<file path="config.mk">
export PLATFORM = ihp-sg13g2
export DESIGN_NAME = pwm_duty_ramp
export DESIGN_NICKNAME = d
export VERILOG_FILES = /design/src/rtl/pwm_pkg.sv /design/src/rtl/pwm_tick_div.sv /design/src/rtl/pwm_duty_ramp.sv
export SDC_FILE = /design/constraint.sdc
export NUM_CORES = 1
export LEC_CHECK = 0
export ABC_CLOCK_PERIOD_IN_PS = 2300
export BUFFER_PORTS_ARGS = -buffer_cell sg13g2_buf_1
export CELL_PAD_IN_SITES_DETAIL_PLACEMENT = 1
export CELL_PAD_IN_SITES_GLOBAL_PLACEMENT = 2
export CORE_AREA = 24 24 167 170
export CTS_CLUSTER_SIZE = 4
export DETAILED_ROUTE_END_ITERATION = 10
export DIE_AREA = 0 0 191 194
export PLACE_DENSITY_LB_ADDON = 0.2
export REMOVE_ABC_BUFFERS = 1
export SYNTH_ARGS = -nofsm -noshare
export SYNTH_HDL_FRONTEND = slang
export SYNTH_SLANG_ARGS = --single-unit
</file>
<file path="constraint.sdc">
create_clock -name clk -period 2.3 [get_ports clk]
set_input_delay 0.23 -clock clk [delete_from_list [all_inputs] [get_ports clk]]
set_output_delay 0.23 -clock clk [all_outputs]
set_load 0.01 [all_outputs]
</file>
<file path="src/rtl/pwm_pkg.sv">
// rtl/pwm_pkg.sv - shared PWM widths, ramp FSM states and prescaler period convention
package pwm_pkg;

  localparam int DEF_DUTY_W = 8;
  localparam int DEF_DIV_W  = 16;

  // A divider value N always means a period of N + PERIOD_ADJ clock cycles.
  localparam int PERIOD_ADJ = 1;

  typedef enum logic [1:0] {
    IDLE = 2'd0,
    LOAD = 2'd1,
    RAMP = 2'd2
  } ramp_state_t;

endpackage

</file>
<file path="src/rtl/pwm_tick_div.sv">
// rtl/pwm_tick_div.sv - counts 0..div with sync clear, emits a 1-cycle tick on wrap
module pwm_tick_div
  import pwm_pkg::*;
#(
  parameter int W = DEF_DIV_W
) (
  input  logic         clk,
  input  logic         rst,
  input  logic         clr,
  input  logic         en,
  input  logic [W-1:0] div,
  output logic         tick
);

  logic [W-1:0] cnt;

  assign tick = en && (cnt == div);

  // Free-running count while enabled; wraps to zero on the tick cycle.
  always_ff @(posedge clk) begin
    if (rst || clr) begin
      cnt <= '0;
    end else if (en) begin
      cnt <= tick ? '0 : cnt + W'(1);
    end
  end

endmodule

</file>
<file path="src/rtl/pwm_duty_ramp.sv">
// rtl/pwm_duty_ramp.sv - slews registered PWM duty toward a handshaked target; DUTY_RAMP_CLAMP_EN adds min/max clamp
module pwm_duty_ramp
  import pwm_pkg::*;
#(
  parameter int DUTY_W = DEF_DUTY_W,
  parameter int DIV_W  = DEF_DIV_W
) (
  input  logic              clk,
  input  logic              rst,
  input  logic              tgt_valid,
  output logic              tgt_ready,
  input  logic [DUTY_W-1:0] tgt_duty,
  input  logic [DIV_W-1:0]  step_div,
  input  logic [DUTY_W-1:0] step_size,
`ifdef DUTY_RAMP_CLAMP_EN
  input  logic [DUTY_W-1:0] duty_min,
  input  logic [DUTY_W-1:0] duty_max,
`endif
  output logic [DUTY_W-1:0] duty,
  output logic              busy,
  output logic              done
);

  ramp_state_t       state;
  logic [DUTY_W-1:0] tgt_q;
  logic [DUTY_W-1:0] step_q;
  logic [DIV_W-1:0]  div_q;
  logic              dir_up;

  logic              xfer;
  logic              tick;
  logic [DUTY_W-1:0] tgt_eff;
  logic [DUTY_W-1:0] step_eff;
  logic [DUTY_W:0]   diff;
  logic              last_step;

  assign busy      = (state != IDLE);
  assign tgt_ready = (state != LOAD);
  assign xfer      = tgt_valid && tgt_ready;

  // A zero step would stall the ramp forever, so it is promoted to one.
  assign step_eff  = (step_q == '0) ? DUTY_W'(1) : step_q;

  // Distance to target, one bit wider so the subtraction never wraps.
  assign diff      = dir_up ? ({1'b0, tgt_q} - {1'b0, duty})
                            : ({1'b0, duty} - {1'b0, tgt_q});
  assign last_step = (diff <= {1'b0, step_eff});

  // Target seen by LOAD: optionally clamped, max bound applied last so it wins on inverted bounds.
  always_comb begin
    tgt_eff = tgt_q;
`ifdef DUTY_RAMP_CLAMP_EN
    if (tgt_eff < duty_min) tgt_eff = duty_min;
    if (tgt_eff > duty_max) tgt_eff = duty_max;
`endif
  end

  pwm_tick_div #(
    .W(DIV_W)
  ) u_tick_div (
    .clk (clk),
    .rst (rst),
    .clr (state == LOAD),
    .en  (state == RAMP),
    .div (div_q),
    .tick(tick)
  );

  // Ramp FSM: accept target, decide direction in LOAD, step toward target on each tick.
  always_ff @(posedge clk) begin
    if (rst) begin
      state  <= IDLE;
      duty   <= '0;
      done   <= 1'b0;
      dir_up <= 1'b0;
      tgt_q  <= '0;
      step_q <= '0;
      div_q  <= '0;
    end else begin
      done <= 1'b0;
      if (xfer) begin
        // A new target always wins; any step coinciding with it is dropped.
        tgt_q  <= tgt_duty;
        step_q <= step_size;
        div_q  <= step_div;
        state  <= LOAD;
      end else begin
        case (state)
          LOAD: begin
            tgt_q  <= tgt_eff;
            dir_up <= (tgt_eff > duty);
            if (tgt_eff == duty) begin
              done  <= 1'b1;
              state <= IDLE;
            end else begin
              state <= RAMP;
            end
          end
          RAMP: begin
            if (tick) begin
              if (last_step) begin
                duty  <= tgt_q;
                done  <= 1'b1;
                state <= IDLE;
              end else if (dir_up) begin
                duty <= duty + step_eff;
              end else begin
                duty <= duty - step_eff;
              end
            end
          end
          default: state <= IDLE;
        endcase
      end
    end
  end

endmodule

</file>
==> After elaboration in Yosys (flattened, before gate mapping) <==
Index checks and enable logic that the tools add are counted.
{ "op_classes": {"addsub": 5, "multipliers": 0, "div": 0, "order_cmp": 2, "eq_ne": 9, "n_shift": 0, "mux": 15, "bitwise_logic": 1, "n_reduce_logical": 10} }
{ "op_table": {"columns": ["cell", "count"], "rows": [
  ["$mux W8", 4],
  ["$sub A8 B8 Y9", 2],
  ["$add A16 B1 Y16 const B", 1],
  ["$eq A16 B16 Y1", 1],
  ["$mux W16", 1],
  ["$le A9 B8 Y1", 1],
  ["$mux W9", 1],
  ["$add A8 B8 Y8", 1],
  ["$eq A8 B8 Y1", 1],
  ["$gt A8 B8 Y1", 1],
  ["$logic_not A8 Y1", 1],
  ["$sub A8 B8 Y8", 1],
  ["$mux W2", 3],
  ["$ne A3 B3 Y1 const B", 2],
  ["$reduce_and A2 Y1", 3],
  ["$mux W1", 4],
  ["$ne A2 B2 Y1 const B", 2],
  ["$pmux W2 S2", 1],
  ["$reduce_and A3 Y1", 1],
  ["$eq A2 B1 Y1 const B", 1],
  ["$eq A2 B2 Y1 const B", 1],
  ["$logic_and A1 B1 Y1", 2],
  ["$ne A2 B1 Y1 const B", 1],
  ["$pmux W1 S2", 1],
  ["4 further kinds", 4]
]} }
{ "totals": {"register_bits": 60, "latch_bits": 0, "ram_bits": 0, "romBits": 0, "in_bits": 35, "wordCells": 51, "mem_count": 0} }

==> Longest topological paths before layout <==
Gate-level depths: netlist (run 1).
{ "logic_depth": {"ltp_word": 7, "depth_mapped": 16, "ltp_nobuf": 12} }

==> Hierarchy <==
From an unflattened synthesis (run 1), not the netlist that was laid out.
{ "unflattened": {"cells_unflattened": 571, "hier_area_um2": 8255.6} }
{ "by_module_without_submodules": {"columns": ["mod", "n_inst", "cells_each", "area_per_inst_um2", "seq_area_each_um2"], "rows": [
  ["pwm_duty_ramp", 1, 456, 6346.9, 2155.5],
  ["pwm_tick_div", 1, 115, 1908.7, 783.8]
]} }

==> Least setup slack after synthesis (run 1) <==
No wires, ideal clock.
{ "synth_path": {"path_type": "reg2reg", "from": "register duty[4]", "to": "register duty[1]", "t_arrival_ps": 1883, "t_required_ps": 2181, "slack_ps": 298, "path_stages_with_launch": 16, "n_path_buf": 3, "cell_sequence": "dfrbpq_1 > buf_2 > nand2b_1 > a21o_1 > mux2_1 > buf_1 > o21ai_1 > nor3_1 > nor4_1 > xor2_1 > and2_1 > a221oi_1 > a21oi_2 > buf_8 > mux2_1 > a21o_1"} }
{ "synth_between": {"elab_chain_len": 4, "elab_cells_between_ends": 5, "cone_classes": "add/sub: 2; order compare: 1; mux: 2"} }
{ "synth_lines": {"columns": ["element", "line_no", "source"], "rows": [
  ["start: declaration", "pwm_duty_ramp.sv:19", "output logic [DUTY_W-1:0] duty,"],
  ["start signal: assignment", "pwm_duty_ramp.sv:102", "duty <= tgt_q;"],
  ["start signal: assignment", "pwm_duty_ramp.sv:106", "duty <= duty + step_eff;"],
  ["start signal: assignment", "pwm_duty_ramp.sv:108", "duty <= duty - step_eff;"],
  ["$sub A8 B8 Y9 (on tied branches)", "pwm_duty_ramp.sv:46, pwm_duty_ramp.sv:45", null],
  ["$mux W9 (*)", "pwm_duty_ramp.sv:45", "assign diff = dir_up ? ({1'b0, tgt_q} - {1'b0, duty})"],
  ["$le A9 B8 Y1 (*)", "pwm_duty_ramp.sv:47", "assign last_step = (diff <= {1'b0, step_eff});"],
  ["$mux W8 (*)", "pwm_duty_ramp.sv:101", "if (last_step) begin"]
]} }
Every way passes the cells marked *; elsewhere a longest branch is shown, timed or not.
A chain may end at the register's enable or synchronous reset.

==> Worst setup path in the final report (run 1) <==
{ "layout_path": {"from": "register duty[0]", "to": "register duty[7]"} }
{ "layout_between": {"elab_chain_len": 4, "elab_cells_between_ends": 8, "cone_classes": "add/sub: 4; order compare: 1; mux: 3"} }
{ "layout_lines": {"columns": ["element", "line_no"], "rows": [
  ["$sub A8 B8 Y9 (on tied branches)", "pwm_duty_ramp.sv:46, pwm_duty_ramp.sv:45"],
  ["$mux W9", "pwm_duty_ramp.sv:45"],
  ["$le A9 B8 Y1", "pwm_duty_ramp.sv:47"],
  ["$mux W8 (*)", "pwm_duty_ramp.sv:101"]
]} }
Marks and branches as above.

==> metrics.sh, run 1 <==
SYNTH.YOSYS.SEQ_AREA_SHARE_PCT=37.5
ANTENNA_FOUND_INITIAL=0
POWER.DENSITY_CELL_AREA_nW_PER_UM2=357
ROUTED-WL-METAL3_MM=7.24
FP-ROW-COUNT=37
DOMINANT_COMBINATIONAL_CELL_FAMILY_BY_AREA_AFTER_SYNTHESIS='simple AND/OR/NAND/NOR gates'
OVERFLOW=0
INITIAL_UTILIZATION_PCT=39.4
WORSTREG2REGEND='duty[7]'
TIMING.SETUP.CRITICAL_PATH_CLASS='flip-flop to flip-flop'
DRT-PASS1-ITER-COUNT=4
TAP_CELLS=0
FF2FF_PATH_DEPTH=16
CP.REQUIRED_PS=2480
IR_WORST_VDD_mV=5.89
TIMING_MAX_TRANSITION_VIOLATIONS_FINAL=0
HOLD_VIOLATIONS=0
YOSYS-MUX-AREA-FRACTION_PCT=3.03
GLOBALPLACE.CONGESTION=0.479
STATUS='finished with violations'
ROUTEDWLPERCELL_UM=26.1
WORSTSKEWPAIRLATENCY_PS=300
DRT_WL_TOTAL_MM=18.2
FINAL_CRITICAL_PATH_SETUP_SLACK_PS=-5.36
CRITPATHMAXFANOUT=7
MAX_SLEW_MARGIN_PCT=82.1
GRT_PASS1_WL_MM=27.6
SETUP.WORST_PATH.START_CLASS='flip-flop'
CTS_HOLD_BUFFERS=0
SYNTH_COMPOUND_AREA_SHARE_PCT=16.6
DPL.HPWL_MM=14.3
FIRST_GLOBAL_VIAS=4220
TIMING_WORST_SLEW_PIN_VALUE_PS=450
LAYOUT-DRIVE-GT1-SHARE_PCT=6.60
SYNTHESIS.AREA_UM2=7850
DRT-METAL2-WL_MM=10.2
FIN_WORST_SKEW_PS=17.4
WORST_SETUP_PATH_END_KIND='flip-flop'
SYNTH-SEQ-CELLS=60
STDCELL_AREA_UM2=9470
SYNTH.YOSYS.WARNINGS=1
ANTENNA-DIODE-COUNT=0
POST_ROUTE_ANT_NETS=0
FANOUT_VIOLATIONS=1
WORSTHOLDPATHCELLS=3
SYNTH_SIMPLE_GATE_AREA_SHARE_PCT=24.9
DIEWIDTH_UM=191
TRITONCTS.NUM_BUFFERS=17
VIASPERCELL=5.85
POST_SYNTH_NUM_CELL_TYPES=35
DIE-AREA_UM2=37100
MIN-DELAY-PATH-CLASS='input port to flip-flop'
GROUTE.USAGE.OVERALL_PCT=6.60
FMAX_MHz=434
FINALWORSTPATHREQUIREDPERIOD_PS=2310
FINAL_WORST_HOLD_SLACK_PS=104
TNS_PS=-5.36
PORT_BUFFERS=45
DIE_HEIGHT_UM=194
MIN_PERIOD_OVER_PERIOD_PCT=100
REMAINING_DRC_ERRORS=0
DRT_ITER0_MARKERS=164
SETUP_VIOL=1
HOLD_END='tgt_eff[5]'
FINALNETCOUNT=730
SYN-MEAN-INSTANCE-AREA_UM2=14.3
CTS_TREE='built'
LEAKAGE_nW=631
AREA_DELTA_SYNTH_FINAL_PCT=20.7
NETLIST_INSTANCES=549
SYNTHXORXNORAREAFRAC_PCT=8.33
WORST_MIN_DELAY_PATH_STARTPOINT='tgt_duty[5]'
DR_TOTAL_VIAS=4074
WORST_R2R_STARTPOINT='duty[0]'
PIN_COUNT=46
CLKSLEWWORSTSETUPHOLDPATHS_PS=30
MAXIMUM_NUMBER_OF_PINS_ON_ONE_NET_BEFORE_GLOBAL_ROUTE_REPAIR=17
FAILING_CHECKS='max-fanout violations, negative setup slack'
CTSROOTBUFFERMASTER='sg13g2_buf_8'
POSTPLACECELLAREA_UM2=8530
CTS_HTREE_LEVELS=4
REG2REG_SLACK_PS=-5
METAL4ROUTEDLENGTH_UM=678
CTS_BUFFER_DEPTH=2
CORE_AREA_UM2=19900
WORSTPATHARRIVAL_PS=2480
MAXCAPVIOLCOUNT=0
CTS_SINKS=60
-- sequential cells by signal, summed over array words and instances (netlist names) --
register        cells
div_q              16
u_tick_div.cnt     16
step_q              8
done                1
dir_up              1
tgt_eff             8
duty                8
state               2
-- kinds of logic (layout without fill, tap and decap cells) --
group                     count (synthesis)  count (layout)
DFF                                      60              60
and+or+nand+nor                         214             214
AOI/OAI and AO/OA                       123             123
xor gates and xnor gates                 45              45
other                                     1              60
buffers and inverters                    93             182
muxes                                    13              13
-- Yosys cell counts, drive strengths merged --
cell type	instances	area, µm²
xor2	26	377
nor3	16	145
buf	45	488
mux2	13	238
nor4	11	131
dfrbpq	60	2940
nand3b	8	102
and2	13	118
nand4	8	87.1
a221oi	14	203
inv	48	261
xnor2	19	276
and3	5	63.5
nor2	50	363
and4	1	14.5
a22oi	36	391
nor2b	23	223
a21o	12	152
nand3	13	118
tiehi	1	7.26
nand2b	19	172
or3	7	88.9
or2	5	45.4
o21ai	34	308
or4	4	58.1
nand2	31	225
a21oi	27	250
-- power breakdown --
part / internal, W / switching, W
registers: 0.00146 / 0.0000252
logic: 0.000196 / 0.000255
clock network: 0.00104 / 0.000402
-- through the flow --
step                      setup slack (ps)  total power, W  util (%)  std cells
after floorplan                       12.5         0.00178         -        563
after global placement                37.0         0.00191      42.8        660
after detailed placement              18.2         0.00192      42.8        660
after CTS                             43.4         0.00339      46.7        683
after global routing                 -83.9         0.00352      47.5        697
final                                -5.36         0.00339      47.5        697
-- layer usage --
layer / up-vias / track usage, % / part of all wire [%]
Metal1: 2163 / - / -
Metal2: 1835 / 17.8 / 56
Metal3: 74 / 9.51 / 40
Metal4: 2 / 0.135 / 3.7
Metal5: - / 0 / 0.17
-- placed cells by master, fill, tap and decap left out --
master / n
sg13g2_o21ai_1: 34
sg13g2_a21oi_2: 2
sg13g2_buf_16: 16
sg13g2_inv_1: 52
sg13g2_nor4_2: 2
sg13g2_mux2_1: 11
sg13g2_nand3b_1: 8
sg13g2_or4_1: 4
sg13g2_buf_2: 8
sg13g2_nor3_1: 16
sg13g2_a21oi_1: 25
sg13g2_or2_1: 5
sg13g2_xnor2_1: 19
sg13g2_dfrbpq_2: 4
sg13g2_and4_1: 1
sg13g2_or3_1: 7
sg13g2_buf_1: 102
sg13g2_a21o_1: 12
sg13g2_dfrbpq_1: 56
sg13g2_buf_8: 3
sg13g2_nor2b_1: 16
sg13g2_buf_4: 1
sg13g2_a221oi_1: 14
sg13g2_a22oi_1: 36
sg13g2_nor4_1: 9
sg13g2_nand2_1: 31
sg13g2_mux2_2: 2
sg13g2_nor2_1: 50
sg13g2_xor2_1: 26
sg13g2_nand2b_2: 1
sg13g2_nand3_1: 13
sg13g2_nand4_1: 8
sg13g2_nor2b_2: 7
sg13g2_and2_1: 13
sg13g2_nand2b_1: 18
sg13g2_and3_1: 5
sg13g2_tiehi: 60
-- worst max-delay path, cell delays in order (launching register included) --
cell             delay, ps
sg13g2_dfrbpq_2        220
sg13g2_buf_1           170
sg13g2_nand2b_1        110
sg13g2_a221oi_1        190
sg13g2_a21o_1          110
sg13g2_a221oi_1         70
sg13g2_buf_2           110
sg13g2_a221oi_1        170
sg13g2_nor2_1           90
sg13g2_o21ai_1         110
sg13g2_nand3_1         110
sg13g2_a221oi_1        190
sg13g2_a21oi_2         140
sg13g2_buf_8           110
sg13g2_buf_1            90
sg13g2_nand3b_1        120
sg13g2_nand3_1          60
-- worst max path at each step --
stage	startpoint	slack [ps]	to	depth (start not counted)
floorplan	dir_up	10	duty[3]	12
global placement	tgt_eff[4]	40	duty[3]	13
detailed placement	tgt_eff[4]	20	duty[1]	13
CTS	step_q[2]	40	duty[3]	13
global route	duty[0]	-80	duty[3]	15
finish	duty[0]	-5	duty[7]	16
-- what timing repair did --
| item | in CTS | in global routing |
|---|---|---|
| setup buffers | 2 | 14 |
| pin swaps | 0 | 16 |
| gates resized for setup | 0 | 16 |
| endpoints found under the setup margin | 3 | 10 |
-- layout make-up --
type	count	area, µm²
tie	60	435
sequential	60	2950
inverter	48	261
clock buffer	17	749
timing repair buffer	113	875
fill	1461	10500
multi-input combinational	395	4190
clock inverter	4	21.8
Power figures use the tool's default switching activity.
==> run 2, diff against run 1 <==
--- a/config.mk
+++ b/config.mk
@@ -5,14 +5,14 @@
 export SDC_FILE = /design/constraint.sdc
 export NUM_CORES = 1
 export LEC_CHECK = 0
-export ABC_CLOCK_PERIOD_IN_PS = 2300
+export ABC_CLOCK_PERIOD_IN_PS = 1850
 export BUFFER_PORTS_ARGS = -buffer_cell sg13g2_buf_1
 export CELL_PAD_IN_SITES_DETAIL_PLACEMENT = 1
 export CELL_PAD_IN_SITES_GLOBAL_PLACEMENT = 2
-export CORE_AREA = 24 24 167 170
+export CORE_AREA = 24 24 175 178
 export CTS_CLUSTER_SIZE = 4
 export DETAILED_ROUTE_END_ITERATION = 10
-export DIE_AREA = 0 0 191 194
+export DIE_AREA = 0 0 199 202
 export PLACE_DENSITY_LB_ADDON = 0.2
 export REMOVE_ABC_BUFFERS = 1
 export SYNTH_ARGS = -nofsm -noshare
==> constraint.sdc (replaced) <==
create_clock -name clk -period 1.85 [get_ports clk]
set_input_delay 0.185 -clock clk [delete_from_list [all_inputs] [get_ports clk]]
set_output_delay 0.185 -clock clk [all_outputs]
set_load 0.01 [all_outputs]
==> metrics.sh, run 2 (same netlist as run 1, synthesis figures left out) <==
FIN_WORST_SKEW_PS=4.03  # -13.4 ps
INITIAL_UTILIZATION_PCT=34.4  # -4.9 points
CTS_SINKS=60  # unchanged
GRT_PASS1_WL_MM=32.1  # +16%
FP-ROW-COUNT=40  # +8.1%
GROUTE.USAGE.OVERALL_PCT=6.99  # +0.39 points
HOLD_VIOLATIONS=0  # unchanged
DIE-AREA_UM2=40200  # +8.5%
CTS_HTREE_LEVELS=4  # unchanged
IR_WORST_VDD_mV=7.49  # +27%
COMMONEST_NON_FILL_NON_TAP_CELL_IN_THE_LAYOUT='sg13g2_buf_1'
POSTLAYOUTCOREUTIL_PCT=44.9  # -2.6 points
STARTPOINT='tgt_eff[1]'
DPL.HPWL_MM=16.6  # +16%
LAYOUT-DRIVE-GT1-SHARE_PCT=8.67  # +2.1 points
LEAKAGE_nW=760  # +20%
SETUP.WORST_PATH.START_CLASS='flip-flop'
VIASPERCELL=5.57  # -4.7%
DP_SLACK_PS=-356  # -374 ps
REMAINING_DRC_ERRORS=0  # unchanged
CLKSLEWWORSTSETUPHOLDPATHS_PS=30  # about the same
DRT_WL_TOTAL_MM=20.4  # +12%
CTS_HOLD_BUFFERS=0  # unchanged
CTS_BUFFER_DEPTH=2  # unchanged
DRT_ITER0_MARKERS=176  # +7.3%
POST_ROUTE_ANT_NETS=0  # unchanged
TIMING.SETUP.CRITICAL_PATH_CLASS='flip-flop to flip-flop'
DIE_HEIGHT_UM=202  # +4.1%
SETUP_VIOL=10  # +9
STATUS='finished with violations'
DRT-PASS1-ITER-COUNT=4  # unchanged
ANTENNA_FOUND_INITIAL=0  # unchanged
TAP_CELLS=0  # unchanged
CRITICAL_PATH.ENDPOINT='duty[1]'
WORST_R2R_STARTPOINT='tgt_eff[1]'
WORSTSKEWPAIRLATENCY_PS=290  # about the same
LAYOUT_COMMON_CELLS='sg13g2_buf_1 (177), sg13g2_tiehi (60), sg13g2_dfrbpq_1 (54)'
FF2FF_PATH_DEPTH=16  # unchanged
FIRST_GLOBAL_VIAS=4666  # +11%
GRT_SETUP_UNREPAIRED='true'
WORSTREG2REGEND='duty[1]'
CTS_TREE='built'
CTSROOTBUFFERMASTER='sg13g2_buf_8'
CORE_AREA_UM2=22800  # +14%
TRITONCTS.NUM_BUFFERS=17  # unchanged
MAX_SLEW_MARGIN_PCT=83.2  # +1.1 points
ROUTEDWLPERCELL_UM=26.0  # -0.12%
FINAL_CRITICAL_PATH_SETUP_SLACK_PS=-344  # -338 ps
WORSTPATHARRIVAL_PS=2370  # -110 ps
PORT_BUFFERS=45  # unchanged
TIMING_WORST_SLEW_PIN_VALUE_PS=422  # -27.5 ps
DIEWIDTH_UM=199  # +4.2%
TOP_REGS='div_q: 16 flops, u_tick_div.cnt: 16 flops'
TNS_PS=-3220  # -3220 ps
FINALWORSTPATHREQUIREDPERIOD_PS=2190  # -112 ps
CRITPATHMAXFANOUT=7  # unchanged
DR_TOTAL_VIAS=4369  # +7.2%
FAILING_CHECKS='max-fanout violations, negative setup slack'
FINAL_WORST_HOLD_SLACK_PS=65.6  # -38.0 ps
ANTENNA-DIODE-COUNT=0  # unchanged
AREA_DELTA_SYNTH_FINAL_PCT=30.5
GLOBALPLACE.CONGESTION=0.477  # -0.46%
POWER.DENSITY_CELL_AREA_nW_PER_UM2=420  # +18%
MIN_PERIOD_OVER_PERIOD_PCT=119  # +18 points
MAXIMUM_NUMBER_OF_PINS_ON_ONE_NET_BEFORE_GLOBAL_ROUTE_REPAIR=17  # unchanged
FMAX_MHz=456  # +5.1%
WORST_SETUP_PATH_END_KIND='flip-flop'
MIN-DELAY-PATH-CLASS='input port to flip-flop'
OVERFLOW=0  # unchanged
FANOUT_VIOLATIONS=1  # unchanged
REG2REG_SLACK_PS=-340  # -340 ps
TIMING_MAX_TRANSITION_VIOLATIONS_FINAL=0  # unchanged
CP.REQUIRED_PS=2020  # -460 ps
DP.CELLS=752  # +14%
STDCELL_COUNT=784  # +12%
MAXCAPVIOLCOUNT=0  # unchanged
PIN_COUNT=46  # unchanged
FINALNETCOUNT=817  # +12%
run 2: cell count changes in the layout (fill, tap and decap cells not counted), sizes merged:
cell | previous run | this run
buf | 130 | 217
run 2: stage by stage:
| stage | area, µm² | total power, W |
|---|---|---|
| floorplan | 7790 | 0.00222 |
| global placement | 9220 | 0.00244 |
| detailed placement | 9220 | 0.00246 |
| CTS | 10100 | 0.00432 |
| global route | 10200 | 0.00447 |
| finish | 10200 | 0.00430 |
run 2: layout make-up:
| type | count | area [µm²] |
|---|---|---|
| clock buffers | 17 | 749 |
| clock inverters | 4 | 21.8 |
| fillers | 1681 | 12500 |
| inverters | 48 | 263 |
| multi-input cells | 395 | 4220 |
| flip-flops and latches | 60 | 2950 |
| tie cells | 60 | 435 |
| repair buffers | 200 | 1600 |
run 2: how the worst min path moves through the flow:
stage | slack, ps | cells past startpoint | start | end
detailed placement | 320 | 2 | div_q[12] | div_q[12]
CTS | 40 | 3 | step_div[8] | div_q[8]
global placement | 320 | 2 | div_q[6] | div_q[6]
global route | 50 | 3 | tgt_duty[6] | tgt_eff[6]
floorplan | 240 | 1 | rst | dir_up
finish | 70 | 3 | step_div[8] | div_q[8]
run 2: power breakdown:
group	switching [W]	internal [W]
sequential	0.0000283	0.00182
clock	0.000513	0.00130
combinational	0.000349	0.000293
run 2: worst max-delay path, cell delays in order (launching register included):
cell	delay (ps)
sg13g2_dfrbpq_2	200
sg13g2_nand2b_1	100
sg13g2_buf_1	80
sg13g2_buf_1	60
sg13g2_a21oi_1	60
sg13g2_mux2_1	140
sg13g2_mux2_2	200
sg13g2_a221oi_1	200
sg13g2_buf_1	130
sg13g2_a21oi_2	30
sg13g2_nand3_1	40
sg13g2_nand3_1	100
sg13g2_a221oi_1	200
sg13g2_a21oi_2	150
sg13g2_buf_8	120
sg13g2_mux2_1	130
sg13g2_a21o_1	120
run 2: layer usage:
metal / vias to the layer above / GRT usage, % / wire [µm]
Metal1: 2338 / - / -
Metal2: 1963 / 18.9 / 12200
Metal3: 68 / 9.85 / 7850
Metal4: 0 / 0.184 / 395
Metal5: - / 0 / 0
run 2: timing repair:
| action | CTS | global route |
|---|---|---|
| resized for setup | 19 | 14 |
| pin swaps | 18 | 16 |
| endpoints found under the setup margin | 11 | 13 |
| setup buffers | 5 | 6 |
| gates cloned | 0 | 0 |
==> run 3, diff against run 2 <==
==> constraint.sdc (replaced) <==
create_clock -name clk -period 1.85 [get_ports clk]
set_input_delay 0.37 -clock clk [delete_from_list [all_inputs] [get_ports clk]]
set_output_delay 0.37 -clock clk [all_outputs]
set_load 0.01 [all_outputs]
==> metrics.sh, run 3 (same netlist as run 1, synthesis figures left out) <==
GRT_PASS1_WL_MM=30.8  # -4.3%
FMAX_MHz=472  # +3.5%
COMMONEST_NON_FILL_NON_TAP_CELL_IN_THE_LAYOUT='sg13g2_buf_1'
MIN_PERIOD_OVER_PERIOD_PCT=115  # -4.0 points
POSTLAYOUTCOREUTIL_PCT=45.1  # +0.16 points
DP.CELLS=748  # -0.53%
ANTENNA-DIODE-COUNT=0  # unchanged
FINAL-SEQ-AREA_UM2=2950  # +0.12%
FINALNETCOUNT=824  # +0.86%
REMAINING_DRC_ERRORS=0  # unchanged
AREA_OF_THE_MULTI_INPUT_GATES_UM2=4210  # -0.26%
DPL.HPWL_MM=16.0  # -3.3%
P_CLK_SHARE_PCT=42.1  # about the same
TIMING.SETUP.CRITICAL_PATH_CLASS='flip-flop to flip-flop'
FINAL.FILL_COUNT=1687  # +0.36%
CLKSLEWWORSTSETUPHOLDPATHS_PS=30  # about the same
HOLD_VIOLATIONS=0  # unchanged
CTS_TREE='built'
CTS_BUFFER_DEPTH=2  # unchanged
SETUP_VIOL=10  # unchanged
DR_TOTAL_VIAS=4361  # -0.18%
DIEWIDTH_UM=199  # unchanged
DRT_ITER0_MARKERS=230  # +31%
PORT_BUFFERS=45  # unchanged
CTS_HTREE_LEVELS=4  # unchanged
GROUTE.USAGE.OVERALL_PCT=6.68  # -0.31 points
FIRST_GLOBAL_VIAS=4536  # -2.8%
DRT_WL_TOTAL_MM=19.7  # -3.7%
COMB_POWER_SHARE_PCT=14.6  # -0.3 points
ROUTEDWLPERCELL_UM=24.8  # -4.6%
FAILING_CHECKS='max-fanout violations, negative setup slack'
MAXIMUM_NUMBER_OF_PINS_ON_ONE_NET_BEFORE_GLOBAL_ROUTE_REPAIR=17  # unchanged
POWER.DENSITY_CELL_AREA_nW_PER_UM2=415  # -1.2%
FIN_WORST_SKEW_PS=7.65  # +3.62 ps
DIE_HEIGHT_UM=202  # unchanged
WORST_MIN_DELAY_PATH_STARTPOINT='step_div[4]'
DIE-AREA_UM2=40200  # unchanged
PIN_COUNT=46  # unchanged
CP.REQUIRED_PS=2020  # about the same
FF2FF_PATH_DEPTH=17  # +1
GLOBALPLACE.CONGESTION=0.475  # -0.38%
DRT-PASS1-ITER-COUNT=4  # unchanged
FANOUT_VIOLATIONS=1  # unchanged
LAYOUT-DRIVE-GT1-SHARE_PCT=8.60  # -0.077 points
MAXCAPVIOLCOUNT=0  # unchanged
LEAKAGE_nW=754  # -0.70%
MIN-DELAY-PATH-CLASS='input port to flip-flop'
STDCELL_AREA_UM2=10300  # +0.35%
FINALWORSTPATHREQUIREDPERIOD_PS=2120  # -73.3 ps
SWITCHING_SHARE_PCT=20.2  # -0.51 points
FINAL_CRITICAL_PATH_SETUP_SLACK_PS=-270  # +73.3 ps
CTSROOTBUFFERMASTER='sg13g2_buf_8'
WORSTHOLDPATHCELLS=3  # unchanged
VIASPERCELL=5.51  # -1.1%
STARTPOINT='tgt_eff[1]'
TNS_PS=-2460  # +761 ps
WORST_SETUP_PATH_END_KIND='flip-flop'
TIMING_MAX_TRANSITION_VIOLATIONS_FINAL=0  # unchanged
IR_WORST_VDD_mV=7.24  # -3.3%
CORE_AREA_UM2=22800  # unchanged
POSTPLACECELLAREA_UM2=9190  # -0.33%
SETUP.WORST_PATH.START_CLASS='flip-flop'
STATUS='finished with violations'
WORSTPATHARRIVAL_PS=2290  # -80 ps
MAX_SLEW_MARGIN_PCT=83.5  # +0.37 points
CTS_SINKS=60  # unchanged
TRITONCTS.NUM_BUFFERS=17  # unchanged
OVERFLOW=0  # unchanged
ANTENNA_FOUND_INITIAL=0  # unchanged
FP-ROW-COUNT=40  # unchanged
WORSTSKEWPAIRLATENCY_PS=290  # about the same
LAYOUT_COMMON_CELLS='sg13g2_buf_1 (183), sg13g2_tiehi (60), sg13g2_inv_1 (52), sg13g2_dfrbpq_1 (52), sg13g2_nor2_1 (48)'
TOP_REGS='div_q: 16 flops, u_tick_div.cnt: 16 flops'
STDCELL_COUNT=791  # +0.89%
SWITCH_PWR_W=0.000861  # -3.3%
TIMING_WORST_SLEW_PIN_VALUE_PS=413  # -9.31 ps
SHARE_SEQ_OF_TOTAL_POWER_PCT=43.3  # +0.4 points
TAP_CELLS=0  # unchanged
POWER_REPORT.INTERNAL_TOTAL_W=0.00340  # -0.21%
CRITPATHMAXFANOUT=6  # -1
POST_ROUTE_ANT_NETS=0  # unchanged
AREA_DELTA_SYNTH_FINAL_PCT=31.0
INITIAL_UTILIZATION_PCT=34.4  # unchanged
GRT_SETUP_UNREPAIRED='true'
WORST_R2R_STARTPOINT='tgt_eff[1]'
[run 3: cell count changes in the layout (fill, tap and decap cells not counted), moves of 2 or more]
cell	change
sg13g2_dfrbpq_1	-2
sg13g2_a21oi_1	+2
sg13g2_buf_8	+2
sg13g2_buf_1	+6
sg13g2_dfrbpq_2	+2
sg13g2_a21oi_2	-2
[run 3: metal layers]
layer | vias to the layer above | global-route usage, % | routed length, µm
Metal1 | 2357 | - | -
Metal2 | 1945 | 17.7 | 11200
Metal3 | 59 | 9.77 | 7950
Metal4 | 0 | 0 | 465
Metal5 | - | 0 | 0
[run 3: critical path: stages, from the launching register on]
cell             delay, ps
sg13g2_dfrbpq_2        210
sg13g2_nand2b_1         80
sg13g2_buf_1            90
sg13g2_a21oi_2          80
sg13g2_buf_1            80
sg13g2_mux2_1          120
sg13g2_mux2_2          190
sg13g2_a221oi_1        170
sg13g2_buf_1           120
sg13g2_a21oi_1          40
sg13g2_nand3_1          50
sg13g2_nand3_1          90
sg13g2_a221oi_1        180
sg13g2_a21oi_2         140
sg13g2_buf_8           110
sg13g2_buf_8            70
sg13g2_o21ai_1          80
sg13g2_a21o_1           90
[run 3: final timing paths]
kind	slack, ps	to
setup / recovery	-270	duty[5]
hold reg to reg	330	div_q[3]
hold / removal	250	div_q[4]
setup reg to reg	-270	duty[5]
[run 3: per-stage QoR]
stage	hold slack [ps]	worst slack [ps]	power, W
final	252	-270	0.00426
after global routing	210	-449	0.00444
after CTS	217	-274	0.00429
after detailed placement	320	-341	0.00245
after global placement	316	-316	0.00244
after floorplan	300	-437	0.00222
[run 3: timing repair]
action,4_1_cts,5_1_grt
hold buffers,0,0
endpoints found under the setup margin,12,14
gates resized for setup,23,8
pin swaps,19,15
cloned,0,0
setup buffers,9,13
[run 3: layout make-up]
cell class,count,area share (%)
multi-input combinational,395,41.0
inverter,48,2.54
sequential,60,28.7
tie,60,4.24
clock inverter,4,0.212
clock buffer,17,7.29
timing repair buffer,207,16.0
[run 3: power by group through the flow]
stage	clock (W)	combinational (W)	sequential (W)
after global placement	0	0.000576	0.00186
after floorplan	0	0.000354	0.00186
after CTS	0.00183	0.000613	0.00185
after global routing	0.00189	0.000698	0.00185
final	0.00180	0.000621	0.00185
after detailed placement	0	0.000593	0.00186
